## src/rtl/id_ex_stage_reg_pkg.sv

```systemverilog
`default_nettype none
// ============================================================================
// Module      : id_ex_stage_reg_pkg
// Description : Shared widths, ALU op encodings and the ID/EX payload bundle
//               used by the ID/EX pipeline register and its hazard detector.
// Revision    : 1.0 - initial release
// ============================================================================
package id_ex_stage_reg_pkg;

    localparam int XLEN    = 32;
    localparam int ALUOP_W = 4;

    // ALU operation encodings
    localparam logic [ALUOP_W-1:0] ALU_ADD  = 4'd0;
    localparam logic [ALUOP_W-1:0] ALU_SUB  = 4'd1;
    localparam logic [ALUOP_W-1:0] ALU_AND  = 4'd2;
    localparam logic [ALUOP_W-1:0] ALU_OR   = 4'd3;
    localparam logic [ALUOP_W-1:0] ALU_XOR  = 4'd4;
    localparam logic [ALUOP_W-1:0] ALU_SLL  = 4'd5;
    localparam logic [ALUOP_W-1:0] ALU_SRL  = 4'd6;
    localparam logic [ALUOP_W-1:0] ALU_SRA  = 4'd7;
    localparam logic [ALUOP_W-1:0] ALU_SLT  = 4'd8;
    localparam logic [ALUOP_W-1:0] ALU_SLTU = 4'd9;

    // Everything the EX stage receives from decode
    typedef struct packed {
        logic               valid;
        logic [XLEN-1:0]    pc;
        logic [XLEN-1:0]    imm;
        logic [XLEN-1:0]    rs1_data;
        logic [XLEN-1:0]    rs2_data;
        logic [4:0]         rs1;
        logic [4:0]         rs2;
        logic [4:0]         rd;
        logic [ALUOP_W-1:0] alu_op;
        logic               alu_src;
        logic               reg_write;
        logic               mem_read;
        logic               mem_write;
        logic               mem_to_reg;
    } id_ex_t;

    // A bubble: invalid, no side effects, and all-zero tags so the
    // forwarding comparators can never match against it.
    localparam id_ex_t ID_EX_BUBBLE = '0;

endpackage : id_ex_stage_reg_pkg
`default_nettype wire

```

## src/rtl/id_ex_stage_reg_load_use_detector.sv

```systemverilog
`default_nettype none
// ============================================================================
// Module      : load_use_detector
// Description : Combinational load-use hazard detection. Flags when the
//               instruction in EX is a load whose destination is read by
//               the valid instruction currently in ID.
// Ports       : i_ex_*   - registered EX-slot state
//               i_id_*   - decode-slot instruction tags and use flags
//               o_hz     - hazard present
// Revision    : 1.0 - initial release
// ============================================================================
module load_use_detector (
    input  logic       i_ex_valid,
    input  logic       i_ex_mem_read,
    input  logic [4:0] i_ex_rd,
    input  logic       i_id_valid,
    input  logic [4:0] i_id_rs1,
    input  logic [4:0] i_id_rs2,
    input  logic       i_id_uses_rs1,
    input  logic       i_id_uses_rs2,
    output logic       o_hz
);

    logic w_ex_is_load;
    logic w_rs1_hit;
    logic w_rs2_hit;

    // x0 is hard-wired zero, so a load to it can never be a real producer
    assign w_ex_is_load = i_ex_valid & i_ex_mem_read & (i_ex_rd != 5'd0);
    assign w_rs1_hit    = i_id_uses_rs1 & (i_id_rs1 == i_ex_rd);
    assign w_rs2_hit    = i_id_uses_rs2 & (i_id_rs2 == i_ex_rd);
    assign o_hz         = w_ex_is_load & i_id_valid & (w_rs1_hit | w_rs2_hit);

endmodule : load_use_detector
`default_nettype wire

```

## src/rtl/id_ex_stage_reg.sv

```systemverilog
`default_nettype none
// ============================================================================
// Module      : id_ex_stage_reg
// Description : ID/EX pipeline register with load-use hazard detection,
//               bubble insertion, same-cycle writeback merge and a
//               saturating count of inserted load-use bubbles.
// Ports       : clk, rst_n          - clock, async active-low reset
//               i_id_*              - decode-stage instruction
//               i_wb_*              - writeback bypass into captured operands
//               i_flush             - redirect, kills the ID instruction
//               i_ex_stall          - EX cannot accept, hold the register
//               o_ex_*              - registered EX payload and tags
//               o_load_use_stall    - hold PC and IF/ID this cycle
//               o_stall_cnt         - inserted load-use bubble count
// Note        : XLEN/ALUOP_W must match the package, which sizes the bundle.
// Revision    : 1.0 - initial release
// ============================================================================
module id_ex_stage_reg
    import id_ex_stage_reg_pkg::*;
#(
    parameter int XLEN    = id_ex_stage_reg_pkg::XLEN,
    parameter int ALUOP_W = id_ex_stage_reg_pkg::ALUOP_W,
    parameter int CNT_W   = 16
) (
    input  logic               clk,
    input  logic               rst_n,
    input  logic               i_id_valid,
    input  logic [XLEN-1:0]    i_id_pc,
    input  logic [4:0]         i_id_rs1,
    input  logic [4:0]         i_id_rs2,
    input  logic [4:0]         i_id_rd,
    input  logic               i_id_uses_rs1,
    input  logic               i_id_uses_rs2,
    input  logic [XLEN-1:0]    i_id_rs1_data,
    input  logic [XLEN-1:0]    i_id_rs2_data,
    input  logic [XLEN-1:0]    i_id_imm,
    input  logic [ALUOP_W-1:0] i_id_alu_op,
    input  logic               i_id_alu_src,
    input  logic               i_id_reg_write,
    input  logic               i_id_mem_read,
    input  logic               i_id_mem_write,
    input  logic               i_id_mem_to_reg,
    input  logic               i_wb_reg_write,
    input  logic [4:0]         i_wb_rd,
    input  logic [XLEN-1:0]    i_wb_data,
    input  logic               i_flush,
    input  logic               i_ex_stall,
    output logic               o_ex_valid,
    output logic [XLEN-1:0]    o_ex_pc,
    output logic [XLEN-1:0]    o_ex_imm,
    output logic [XLEN-1:0]    o_ex_rs1_data,
    output logic [XLEN-1:0]    o_ex_rs2_data,
    output logic [4:0]         o_ex_rs1,
    output logic [4:0]         o_ex_rs2,
    output logic [4:0]         o_ex_rd,
    output logic [ALUOP_W-1:0] o_ex_alu_op,
    output logic               o_ex_alu_src,
    output logic               o_ex_reg_write,
    output logic               o_ex_mem_read,
    output logic               o_ex_mem_write,
    output logic               o_ex_mem_to_reg,
    output logic               o_load_use_stall,
    output logic [CNT_W-1:0]   o_stall_cnt
);

    id_ex_t             r_ex;
    logic [CNT_W-1:0]   r_stall_cnt;
    id_ex_t             w_cap;
    logic               w_hz;
    logic               w_wb_hit;

    load_use_detector u_load_use_detector (
        .i_ex_valid    (r_ex.valid),
        .i_ex_mem_read (r_ex.mem_read),
        .i_ex_rd       (r_ex.rd),
        .i_id_valid    (i_id_valid),
        .i_id_rs1      (i_id_rs1),
        .i_id_rs2      (i_id_rs2),
        .i_id_uses_rs1 (i_id_uses_rs1),
        .i_id_uses_rs2 (i_id_uses_rs2),
        .o_hz          (w_hz)
    );

    // A writeback to x0 is discarded by the register file, so never merge it
    assign w_wb_hit = i_wb_reg_write & (i_wb_rd != 5'd0);

    // Capture image of the ID slot, with the writeback value bypassed in
    // when the register file is written and read in the same cycle.
    always_comb begin
        w_cap = ID_EX_BUBBLE;
        if (i_id_valid) begin
            w_cap.valid      = 1'b1;
            w_cap.pc         = i_id_pc;
            w_cap.imm        = i_id_imm;
            w_cap.rs1_data   = (w_wb_hit && (i_wb_rd == i_id_rs1)) ? i_wb_data : i_id_rs1_data;
            w_cap.rs2_data   = (w_wb_hit && (i_wb_rd == i_id_rs2)) ? i_wb_data : i_id_rs2_data;
            w_cap.rs1        = i_id_rs1;
            w_cap.rs2        = i_id_rs2;
            w_cap.rd         = i_id_rd;
            w_cap.alu_op     = i_id_alu_op;
            w_cap.alu_src    = i_id_alu_src;
            w_cap.reg_write  = i_id_reg_write;
            w_cap.mem_read   = i_id_mem_read;
            w_cap.mem_write  = i_id_mem_write;
            w_cap.mem_to_reg = i_id_mem_to_reg;
        end
    end

    // Priority: flush > ex_stall > load-use hazard > normal capture
    always_ff @(posedge clk or negedge rst_n) begin
        if (!rst_n) begin
            r_ex        <= ID_EX_BUBBLE;
            r_stall_cnt <= '0;
        end else if (i_flush) begin
            r_ex        <= ID_EX_BUBBLE;
        end else if (i_ex_stall) begin
            // Held operands would go stale if their producer retires
            // during the hold, so refresh them from writeback.
            if (r_ex.valid && w_wb_hit) begin
                if (i_wb_rd == r_ex.rs1) begin
                    r_ex.rs1_data <= i_wb_data;
                end
                if (i_wb_rd == r_ex.rs2) begin
                    r_ex.rs2_data <= i_wb_data;
                end
            end
        end else if (w_hz) begin
            r_ex <= ID_EX_BUBBLE;
            if (r_stall_cnt != {CNT_W{1'b1}}) begin
                r_stall_cnt <= r_stall_cnt + 1'b1;
            end
        end else begin
            r_ex <= w_cap;
        end
    end

    assign o_ex_valid       = r_ex.valid;
    assign o_ex_pc          = r_ex.pc;
    assign o_ex_imm         = r_ex.imm;
    assign o_ex_rs1_data    = r_ex.rs1_data;
    assign o_ex_rs2_data    = r_ex.rs2_data;
    assign o_ex_rs1         = r_ex.rs1;
    assign o_ex_rs2         = r_ex.rs2;
    assign o_ex_rd          = r_ex.rd;
    assign o_ex_alu_op      = r_ex.alu_op;
    assign o_ex_alu_src     = r_ex.alu_src;
    assign o_ex_reg_write   = r_ex.reg_write;
    assign o_ex_mem_read    = r_ex.mem_read;
    assign o_ex_mem_write   = r_ex.mem_write;
    assign o_ex_mem_to_reg  = r_ex.mem_to_reg;
    assign o_load_use_stall = w_hz & ~i_flush;
    assign o_stall_cnt      = r_stall_cnt;

endmodule : id_ex_stage_reg
`default_nettype wire

```

## config.mk

```make
export PLATFORM = ihp-sg13g2
export DESIGN_NAME = id_ex_stage_reg
export DESIGN_NICKNAME = d
export VERILOG_FILES = /design/src/rtl/id_ex_stage_reg_pkg.sv /design/src/rtl/id_ex_stage_reg_load_use_detector.sv /design/src/rtl/id_ex_stage_reg.sv
export SDC_FILE = /design/constraint.sdc
export NUM_CORES = 1
export LEC_CHECK = 0
export ABC_AREA = 0
export BUFFER_PORTS_ARGS = -buffer_cell sg13g2_buf_2
export CAP_MARGIN = 20
export CORE_ASPECT_RATIO = 0.9
export CORE_UTILIZATION = 30
export DETAILED_ROUTE_END_ITERATION = 8
export HOLD_SLACK_MARGIN = 0.08
export PLACE_DENSITY_LB_ADDON = 0.25
export SYNTH_ARGS = -nofsm -noshare
export SYNTH_HDL_FRONTEND = slang
export SYNTH_SLANG_ARGS = --single-unit
```

## constraint.sdc

```tcl
create_clock -name clk -period 1.7 [get_ports clk]
set_input_delay 0.34 -clock clk [delete_from_list [all_inputs] [get_ports clk]]
set_output_delay 0.34 -clock clk [all_outputs]
set_load 0.02 [all_outputs]
```

==> results.cfg, run 1 <==
[timing]
hold_viol = 0
min_period_over_period = 0.9757
clock_skew_ns = 0.007015
drv_fanout = 1
worst_pin_slew_ns = 0.3023
tns_ns = 0
finalSetupViolCount = 0
slew_headroom = 0.8794
slew_violations = 0
rsz0062_at_grt = true
holdWs_ns = 0.1550
finalCriticalPeriod_ns = 1.659
fmaxAchievable_mhz = 602.9

[grt]
grt_pass1_wl_mm = 63.99
grt-ovfl-total = 0
grt_max_degree = 17
grt_pass1_vias = 8211
track_usage = 0.08047
antenna_found_initial = 0

[die]
design.die.area_sq_um = 70390
ios = 367
core_area_sq_um = 52230
nWellTaps = 0
initial_core_util = 0.3046
die_w_microns = 277.7
dieHeight_microns = 253.5
rows = 57

[pwr]
seq_power_share = 0.521
p_leak_nw = 2082
powerDensity_nw_per_um2 = 510.2
clockPowerShare = 0.385
irDropWorstVdd_uv = 6583
swShare = 0.1807
intPower_w = 0.008946
p_comb_frac = 0.093
p_sw_w = 0.001974

[final_layout]
fill_cells = 3226
finalNetCount = 1435
final_area_sq_um = 21410
final_common_cell = buf_2
areaGrowthSynthToFinish_pct = 34.57
diodes = 0
final_cell_mix = buf_2, dfrbpq_1, a21o_1
stdcell_count = 1245
drive_gt1_frac = 0.4024

[critical_path]
start_kind = flop
startpoint = o_ex_rd[0]$_DFFE_PN0P_
cp-end-kind = primary output
crit_required_ns = 1.36
path_class = flop to primary output
worst_r2r_startpoint = o_ex_rd[0]$_DFFE_PN0P_
r2r-end = o_stall_cnt[4]$_DFFE_PN0P_
cp.arrival_ns = 1.32
ff2ff_path_depth = 10
critPathMaxFanout = 4
reg2reg_slack_ns = 0.11

[cts]
clock_path_buffers = 3
numCtsBuffers = 49
ctsHtreeMaxLevel = 5
clk_latency_ns = 0.37
ctsHoldBuffers = 0
cts_root_buf = buf_8
tritoncts = done
clkSlewWorstSetupHoldPaths_ns = 0.03
clock_sinks = 169

[route]
drcViolationCount = 0
route.vias.total = 7034
wl_mm = 44.10
drt-pass1-iter-count = 4
vias_per_cell = 5.650
drt_iter0_drc = 240
ant_nets = 0
routedWlPerCell_microns = 35.42

[place]
dp_hpwl_mm = 35.59
portBuffers = 366
dp_cells = 1174
gp_congestion = 0.5961
placed_area_sq_um = 19700

[run_status]
violations = max-fanout violations
status = finished, violations left

[job]
cap_violations = 0

[logic_synthesis]
synth_area_sq_um = 15910
synth-seq-area-share = 0.5204
syn_area_per_cell_sq_um = 21.70
ys_warn_count = 1
syn_inst = 733
ys_types = 31
ys.flop_type = dfrbpq_1
ys_ff_latch = 169
synth_nets = 930

[worst_hold_path]
min_path_type = input port to flop
worstHoldPathCells = 2
worstHoldStart = i_id_alu_op[2]
min_to = o_ex_alu_op[2]$_DFFE_PN0P_
-- layout make-up --
cell class	instances	area [sq um]	share of cell area
clock buffer	49	1504	0.07026
sequential	169	8288	0.3872
multi-input combinational	508	6668	0.3115
clock inverter	9	48.99	0.002288
inverter	4	21.77	0.001017
timing repair buffer	506	4877	0.2278
-- cells by family (layout without fill, tap and decap cells) --
group / after synthesis / after routing / synth area share
simple gates: 180 / 180 / 0.1068
flops: 169 / 169 / 0.5204
compound gates: 156 / 156 / 0.1240
mux: 129 / 129 / 0.1476
buf+inv: 56 / 568 / 0.06204
xor+xnor: 43 / 43 / 0.03923
-- cell usage after synthesis, types with 5 or more instances --
library cell	instances	area [sq um]
nor3_1	6	54.43
buf_4	8	116.1
nor4_1	5	54.43
nand2_1	8	58.06
buf_1	15	108.9
nor2_1	7	50.80
xnor2_1	25	362.9
dfrbpq_1	169	8279
a21o_1	153	1943
and2_1	123	1116
xor2_1	18	261.3
mux2_1	125	2268
nand3_1	11	99.79
buf_8	25	589.7
-- routing by layer --
metal / GRT usage / wire length (microns) / vias to the layer above
Metal1: - / - / 3697
Metal3: 0.1509 / 22790 / 39
Metal4: 0 / 224 / 0
Metal2: 0.1718 / 21080 / 3298
Metal5: 0 / 0 / -
-- power groups by stage --
stage	Combinational (W)	Sequential [W]	Clock (W)
2_1_floorplan	0.000400	0.00583	0
3_3_place_gp	0.00101	0.00574	0
3_5_place_dp	0.00101	0.00574	0
4_1_cts	0.00102	0.00570	0.00427
5_1_grt	0.00109	0.00571	0.00447
6_report	0.00102	0.00570	0.00421
-- worst max-delay path by stage --
| stage | endpoint | slack, ns | cells after the start |
|---|---|---|---|
| finish | o_load_use_stall | 0.04 | 6 |
| global route | o_load_use_stall | -0.06 | 6 |
| CTS | o_load_use_stall | -0.02 | 6 |
| detailed placement | o_ex_pc[14]$_DFFE_PN0P_ | -0.13 | 10 |
| global placement | o_ex_rs1_data[8]$_DFFE_PN0P_ | -0.10 | 9 |
| floorplan | o_ex_rs1_data[0]$_DFFE_PN0P_ | 0.19 | 9 |
-- metrics by stage --
stage                     setup WS (ns)  total power [W]    util
after detailed placement        -0.1338         0.006754  0.3772
final                           0.04129          0.01092  0.4099
after floorplan                  0.1885         0.006232       -
after global routing           -0.06165          0.01127  0.4099
after CTS                      -0.01709          0.01099  0.4081
after global placement          -0.1001         0.006752  0.3770
-- critical path, stage by stage, from the launching register on --
cell and delay (ns):
dfrbpq_2 0.20, xor2_1 0.12, nor4_2 0.15, a22oi_1 0.14, nand2b_1 0.14, nor2_2 0.10, buf_8 0.09
-- repair_timing --
action                                  4_1_cts  5_1_grt
pin swaps                                     2        7
endpoints found under the setup margin        3       14
setup buffers                                 6        9
resized for setup                             5        5
Note: power is estimated with default switching activity, not from simulation.
==> run 2, diff against run 1 <==
--- a/config.mk
+++ b/config.mk
@@ -5,14 +5,13 @@
 export SDC_FILE = /design/constraint.sdc
 export NUM_CORES = 1
 export LEC_CHECK = 0
-export ABC_AREA = 0
+export ABC_AREA = 1
 export BUFFER_PORTS_ARGS = -buffer_cell sg13g2_buf_2
 export CAP_MARGIN = 20
 export CORE_ASPECT_RATIO = 0.9
 export CORE_UTILIZATION = 30
 export DETAILED_ROUTE_END_ITERATION = 8
 export HOLD_SLACK_MARGIN = 0.08
-export PLACE_DENSITY_LB_ADDON = 0.25
 export SYNTH_ARGS = -nofsm -noshare
 export SYNTH_HDL_FRONTEND = slang
 export SYNTH_SLANG_ARGS = --single-unit
==> run 2 against run 1 <==
  * Sequential power is essentially flat
  * Clock power about the same
  * Largest power group unchanged
  * The flow still finishes with violations (max-fanout violations)
  * Non-clock buffer count up 15
==> results.cfg, run 2 <==
[logic_synthesis]
synth_top_area_cell = dfrbpq_1
ys.flop_type = dfrbpq_1
syn_area_per_cell_sq_um = 15.16
yosysMostFrequentCell = nand2_1
synth_area_sq_um = 15250
synth_nets = 1203
ys_types = 22
ys_warn_count = 1
syn_inst = 1006
synth-seq-area-share = 0.5431
synth_top_area_frac = 0.5431
ys_ff_latch = 169
ys_top_cells_by_count = nand2_1, o21ai_1, dfrbpq_1
synth_area_leaders = dfrbpq_1, o21ai_1, nand2_1, inv_1, a22oi_1

[place]
portBuffers = 366
gp_congestion = 0.6268
place_ws_ns = -0.07831
dp_hpwl_mm = 39.78
placed_area_sq_um = 19360

[timing]
slew_violations = 0
drv_fanout = 1
worst_pin_slew_ns = 0.2639
finalSetupViolCount = 0
fmaxAchievable_mhz = 616.3
slew_headroom = 0.8947
finalCriticalPeriod_ns = 1.623
hold_viol = 0
fin_ws_ns = 0.07733
clock_skew_ns = 0.007078
rsz0062_at_grt = true
min_period_over_period = 0.9545

[grt]
antenna_found_initial = 0
grt_pass1_wl_mm = 68.98
grt_pass1_vias = 9162
grt_max_degree = 17
grt-ovfl-total = 0
track_usage = 0.08962

[cts]
clock_path_buffers = 3
ctsHtreeMaxLevel = 5
clock_sinks = 169
tritoncts = done
clk_latency_ns = 0.37
cts_root_buf = buf_8
numCtsBuffers = 49
clkSlewWorstSetupHoldPaths_ns = 0.03

[pwr]
irDropWorstVdd_uv = 9952
powerDensity_nw_per_um2 = 516.6
p_leak_nw = 1959

[final_layout]
utilization = 0.4194
final-seq-area_sq_um = 8290
finalNetCount = 1707
final_area_sq_um = 21050
final_cell_mix = buf_2, nand2_1, o21ai_1
final_common_cell = buf_2
areaGrowthSynthToFinish_pct = 38.07
fill_cells = 3123
diodes = 0
multi_input_area_sq_um = 5715
drive_gt1_frac = 0.3256

[critical_path]
reg2reg_slack_ns = 0.17
critPathMaxFanout = 4
crit_required_ns = 1.36
cp.arrival_ns = 1.28
cp-end-kind = primary output
start_kind = flop
path_class = flop to primary output
cpMaxStageDelayCell = dfrbpq_2
path_cells = xor2_1, nor3_2, nand3_1, nand2_2, nand2_2, buf_8, nor2_2, buf_8
max_stage_delay_ns = 0.20

[run_status]
status = finished, violations left
violations = max-fanout violations

[route]
vias_per_cell = 5.641
route.vias.total = 8557
drcViolationCount = 0
ant_nets = 0
routedWlPerCell_microns = 31.62
wl_mm = 47.96
drt-pass1-iter-count = 4
drt_iter0_drc = 452

[die]
rows = 56
ios = 367
dieHeight_microns = 248.9
die_w_microns = 272.6
nWellTaps = 0
core_area_sq_um = 50190
initial_core_util = 0.3038
design.die.area_sq_um = 67850

[job]
cap_violations = 0

[worst_hold_path]
min_path_type = input port to flop
## run 2: cell count changes in the layout (fill, tap and decap cells not counted), moves of 6 or more
cell     delta
a22oi_1    +64
buf_8      -12
inv_1     +128
nor2b_1     +6
nor2_1      +8
buf_1      +31
o21ai_1   +219
xor2_1      -7
a21o_1    -153
and2_1    -116
nand2_2    +12
nand2_1   +228
mux2_1    -125
## run 2: what timing repair did
item,CTS,global route
setup buffers,4,4
endpoints found under the setup margin,1,15
pin swaps,0,6
resized for setup,6,12
hold buffers,0,0
## run 2: cell families (layout without fill, tap and decap cells)
logic type	count (synthesis)	in the layout	synth area share
and+or+nand+nor	309	309	0.1581
buffers and inverters	202	713	0.08403
DFF	169	169	0.5431
xor gates and xnor gates	37	37	0.03523
AOI/OAI and AO/OA	289	289	0.1796
## run 2: path summary, 6_finish.rpt
kind / startpoint / to / cells after the start
setup / recovery: o_ex_rd[0]$_DFFE_PN0P_ / o_load_use_stall / 8
hold / removal: i_id_mem_to_reg / o_ex_mem_to_reg$_DFFE_PN0P_ / 3
setup reg to reg: o_stall_cnt[1]$_DFFE_PN0P_ / o_stall_cnt[15]$_DFFE_PN0P_ / 12
hold reg to reg: o_ex_rs2_data[9]$_DFFE_PN0P_ / o_ex_rs2_data[9]$_DFFE_PN0P_ / 2
max in group asynchronous: rst_n / o_ex_rs2_data[26]$_DFFE_PN0P_ / 3
min in group asynchronous: rst_n / o_ex_rs1_data[12]$_DFFE_PN0P_ / 2
## run 2: critical path: cells and delay by family (launching register included)
kind	cells	cell delay [ns]
simple gates	5	0.41
xor+xnor	1	0.12
buf+inv	2	0.18
flops	1	0.20
## run 2: power by group
group          switching (W)  internal (W)  total [W]
Sequential         0.0000771       0.00560    0.00568
Clock                0.00141       0.00281    0.00422
Combinational       0.000583      0.000390   0.000973
Total                0.00207       0.00880     0.0109
## run 2: cell type report
| type | count | area share |
|---|---|---|
| clock buffer | 49 | 0.07145 |
| clock inverter | 9 | 0.002327 |
| timing repair buffer | 521 | 0.2259 |
| sequential | 169 | 0.3938 |
| multi-input combinational | 635 | 0.2715 |
| inverter | 134 | 0.03499 |
## run 2: metal layers
metal   wire [microns]  share of wire  global-route usage
Metal5               7        0.00015                   0
Metal4             574          0.012                   0
Metal3           24900           0.52              0.1680
Metal2           22480           0.47              0.1917
## run 2: stage by stage
step / cells / power, W / setup TNS (ns) / hold WS [ns]
floorplan: 1006 / 0.006112 / 0 / 0.3277
global placement: 1451 / 0.006681 / 0 / 0.2776
detailed placement: 1451 / 0.006691 / -0.4282 / 0.2812
CTS: 1513 / 0.01092 / 0 / 0.1102
global route: 1517 / 0.01122 / -0.01886 / 0.1139
finish: 1517 / 0.01088 / 0 / 0.1393
==> run 3, diff against run 2 <==
--- a/config.mk
+++ b/config.mk
@@ -5,10 +5,10 @@
 export SDC_FILE = /design/constraint.sdc
 export NUM_CORES = 1
 export LEC_CHECK = 0
-export ABC_AREA = 1
 export BUFFER_PORTS_ARGS = -buffer_cell sg13g2_buf_2
 export CAP_MARGIN = 20
 export CORE_ASPECT_RATIO = 0.9
+export CORE_MARGIN = 20
 export CORE_UTILIZATION = 30
 export DETAILED_ROUTE_END_ITERATION = 8
 export HOLD_SLACK_MARGIN = 0.08
==> run 3 against run 2 <==
  * The flow still finishes with violations (max-fanout violations)
  * First-iteration DRC count down 42%
  * Non-clock buffer count down 15
  * Combinational power up 4%
  * Clock power about the same
  * Clock-buffer cell count unchanged
  * Design area up 1.2%
  * Die area up 7.7%
  * Maximum frequency down 0.59%
  * Critical path depth down 2
  * Core utilization down 1.2 points
  * Register-to-register slack worse by 0.05 ns
  * Worst hold slack better by 0.013 ns
  * Critical path type unchanged
  * Largest cell class unchanged
  * Highest routed layer is now Metal4
==> results.cfg, run 3 (synthesis results as in run 1) <==
[critical_path]
max_stage_delay_ns = 0.20
cp-end-kind = primary output
cp.arrival_ns = 1.29
crit_required_ns = 1.36
critPathMaxFanout = 4
path_class = flop to primary output
reg2reg_slack_ns = 0.12
path_cells = xor2_1, nor4_2, a22oi_1, nand2b_1, nor2_1, buf_2
cpMaxStageDelayCell = dfrbpq_2
start_kind = flop

[cts]
numCtsBuffers = 49
tritoncts = done
clock_path_buffers = 3
clock_sinks = 169
cts_root_buf = buf_8
clkSlewWorstSetupHoldPaths_ns = 0.03
clk_latency_ns = 0.37
ctsHoldBuffers = 0
ctsHtreeMaxLevel = 5

[timing]
fin_ws_ns = 0.06775
drv_fanout = 1
finalSetupViolCount = 0
worst_pin_slew_ns = 0.2671
fmaxAchievable_mhz = 612.7
clock_skew_ns = 0.008236
holdWs_ns = 0.1523
tns_ns = 0
hold_viol = 0
slew_violations = 0
min_period_over_period = 0.9601
rsz0062_at_grt = true
finalCriticalPeriod_ns = 1.632
slew_headroom = 0.8935

[final_layout]
finalNetCount = 1435
final_area_sq_um = 21300
diodes = 0
areaGrowthSynthToFinish_pct = 33.90
final-seq-area_sq_um = 8288
final_common_cell = buf_2
fill_cells = 3191
final_cell_mix = buf_2, dfrbpq_1, a21o_1
drive_gt1_frac = 0.3976
multi_input_area_sq_um = 6682

[route]
drt_iter0_drc = 264
wl_mm = 45.43
dr_wl_metal4_microns = 419
routedWlPerCell_microns = 36.49
drcViolationCount = 0
highest_layer = Metal4
vias_per_cell = 5.783
drt-pass1-iter-count = 4
wl_metal3_mm = 22.47
route.vias.total = 7200
drt-metal2-wl_mm = 22.54
ant_nets = 0

[run_status]
status = finished, violations left
violations = max-fanout violations

[place]
placed_area_sq_um = 19630
gp_congestion = 0.6191
dp_hpwl_mm = 36.98
place_ws_ns = -0.01329
portBuffers = 366

[worst_hold_path]
min_path_type = input port to flop

[pwr]
irDropWorstVdd_uv = 5421
fin_total_pwr_w = 0.01094
p_leak_nw = 2089
powerDensity_nw_per_um2 = 513.7

[die]
design.die.area_sq_um = 73080
dieHeight_microns = 258.5
nWellTaps = 0
initial_core_util = 0.3046
core_area_sq_um = 52230
die_w_microns = 282.7
ios = 367
rows = 57

[grt]
track_usage = 0.08052
grt_max_degree = 17
grt_pass1_vias = 7973
antenna_found_initial = 0
grt-ovfl-total = 0
grt_pass1_wl_mm = 65.36

[job]
cap_violations = 0
-- run 3: worst paths after layout --
kind / from / endpoint / cells past startpoint
min in group asynchronous: rst_n / o_ex_pc[0]$_DFFE_PN0P_ / 2
hold reg to reg: o_stall_cnt[3]$_DFFE_PN0P_ / o_stall_cnt[3]$_DFFE_PN0P_ / 1
max in group asynchronous: rst_n / o_ex_rs1_data[9]$_DFFE_PN0P_ / 3
setup reg to reg: o_ex_rd[1]$_DFFE_PN0P_ / o_stall_cnt[5]$_DFFE_PN0P_ / 12
setup / recovery: o_ex_rd[1]$_DFFE_PN0P_ / o_load_use_stall / 6
hold / removal: i_id_imm[27] / o_ex_imm[27]$_DFFE_PN0P_ / 2
-- run 3: layout make-up --
cell class / count / area share
sequential: 169 / 0.3891
multi-input combinational: 508 / 0.3137
timing repair buffer: 506 / 0.2233
clock buffer: 49 / 0.07061
clock inverter: 9 / 0.002300
inverter: 4 / 0.001022
-- run 3: metal layers --
| layer | vias to the layer above | track usage |
|---|---|---|
| Metal1 | 3701 | - |
| Metal2 | 3438 | 0.1856 |
| Metal3 | 61 | 0.1411 |
| Metal4 | 0 | 0 |
| Metal5 | - | 0 |
-- run 3: critical path, delay by kind of cell (launching register included) --
family / cells / cell delay, ns
buffers and inverters: 1 / 0.12
flip-flops: 1 / 0.20
AND/OR/NAND/NOR: 3 / 0.35
AO/OA/AOI/OAI: 1 / 0.14
XOR/XNOR: 1 / 0.11
-- run 3: report_power, final --
part | switching [W] | internal, W
Clock | 0.00142 | 0.00281
Combinational | 0.000499 | 0.000513
Sequential | 0.0000829 | 0.00562
Total | 0.00200 | 0.00894
-- run 3: through the flow --
step | util | std cells
2_1_floorplan | - | 733
3_3_place_gp | 0.3759 | 1179
3_5_place_dp | 0.3759 | 1179
4_1_cts | 0.4065 | 1241
5_1_grt | 0.4079 | 1245
6_report | 0.4079 | 1245
-- run 3: repair_timing --
item | CTS | global route
setup buffers | 4 | 4
resized for setup | 4 | 5
pin swaps | 1 | 5
endpoints found under the setup margin | 1 | 14
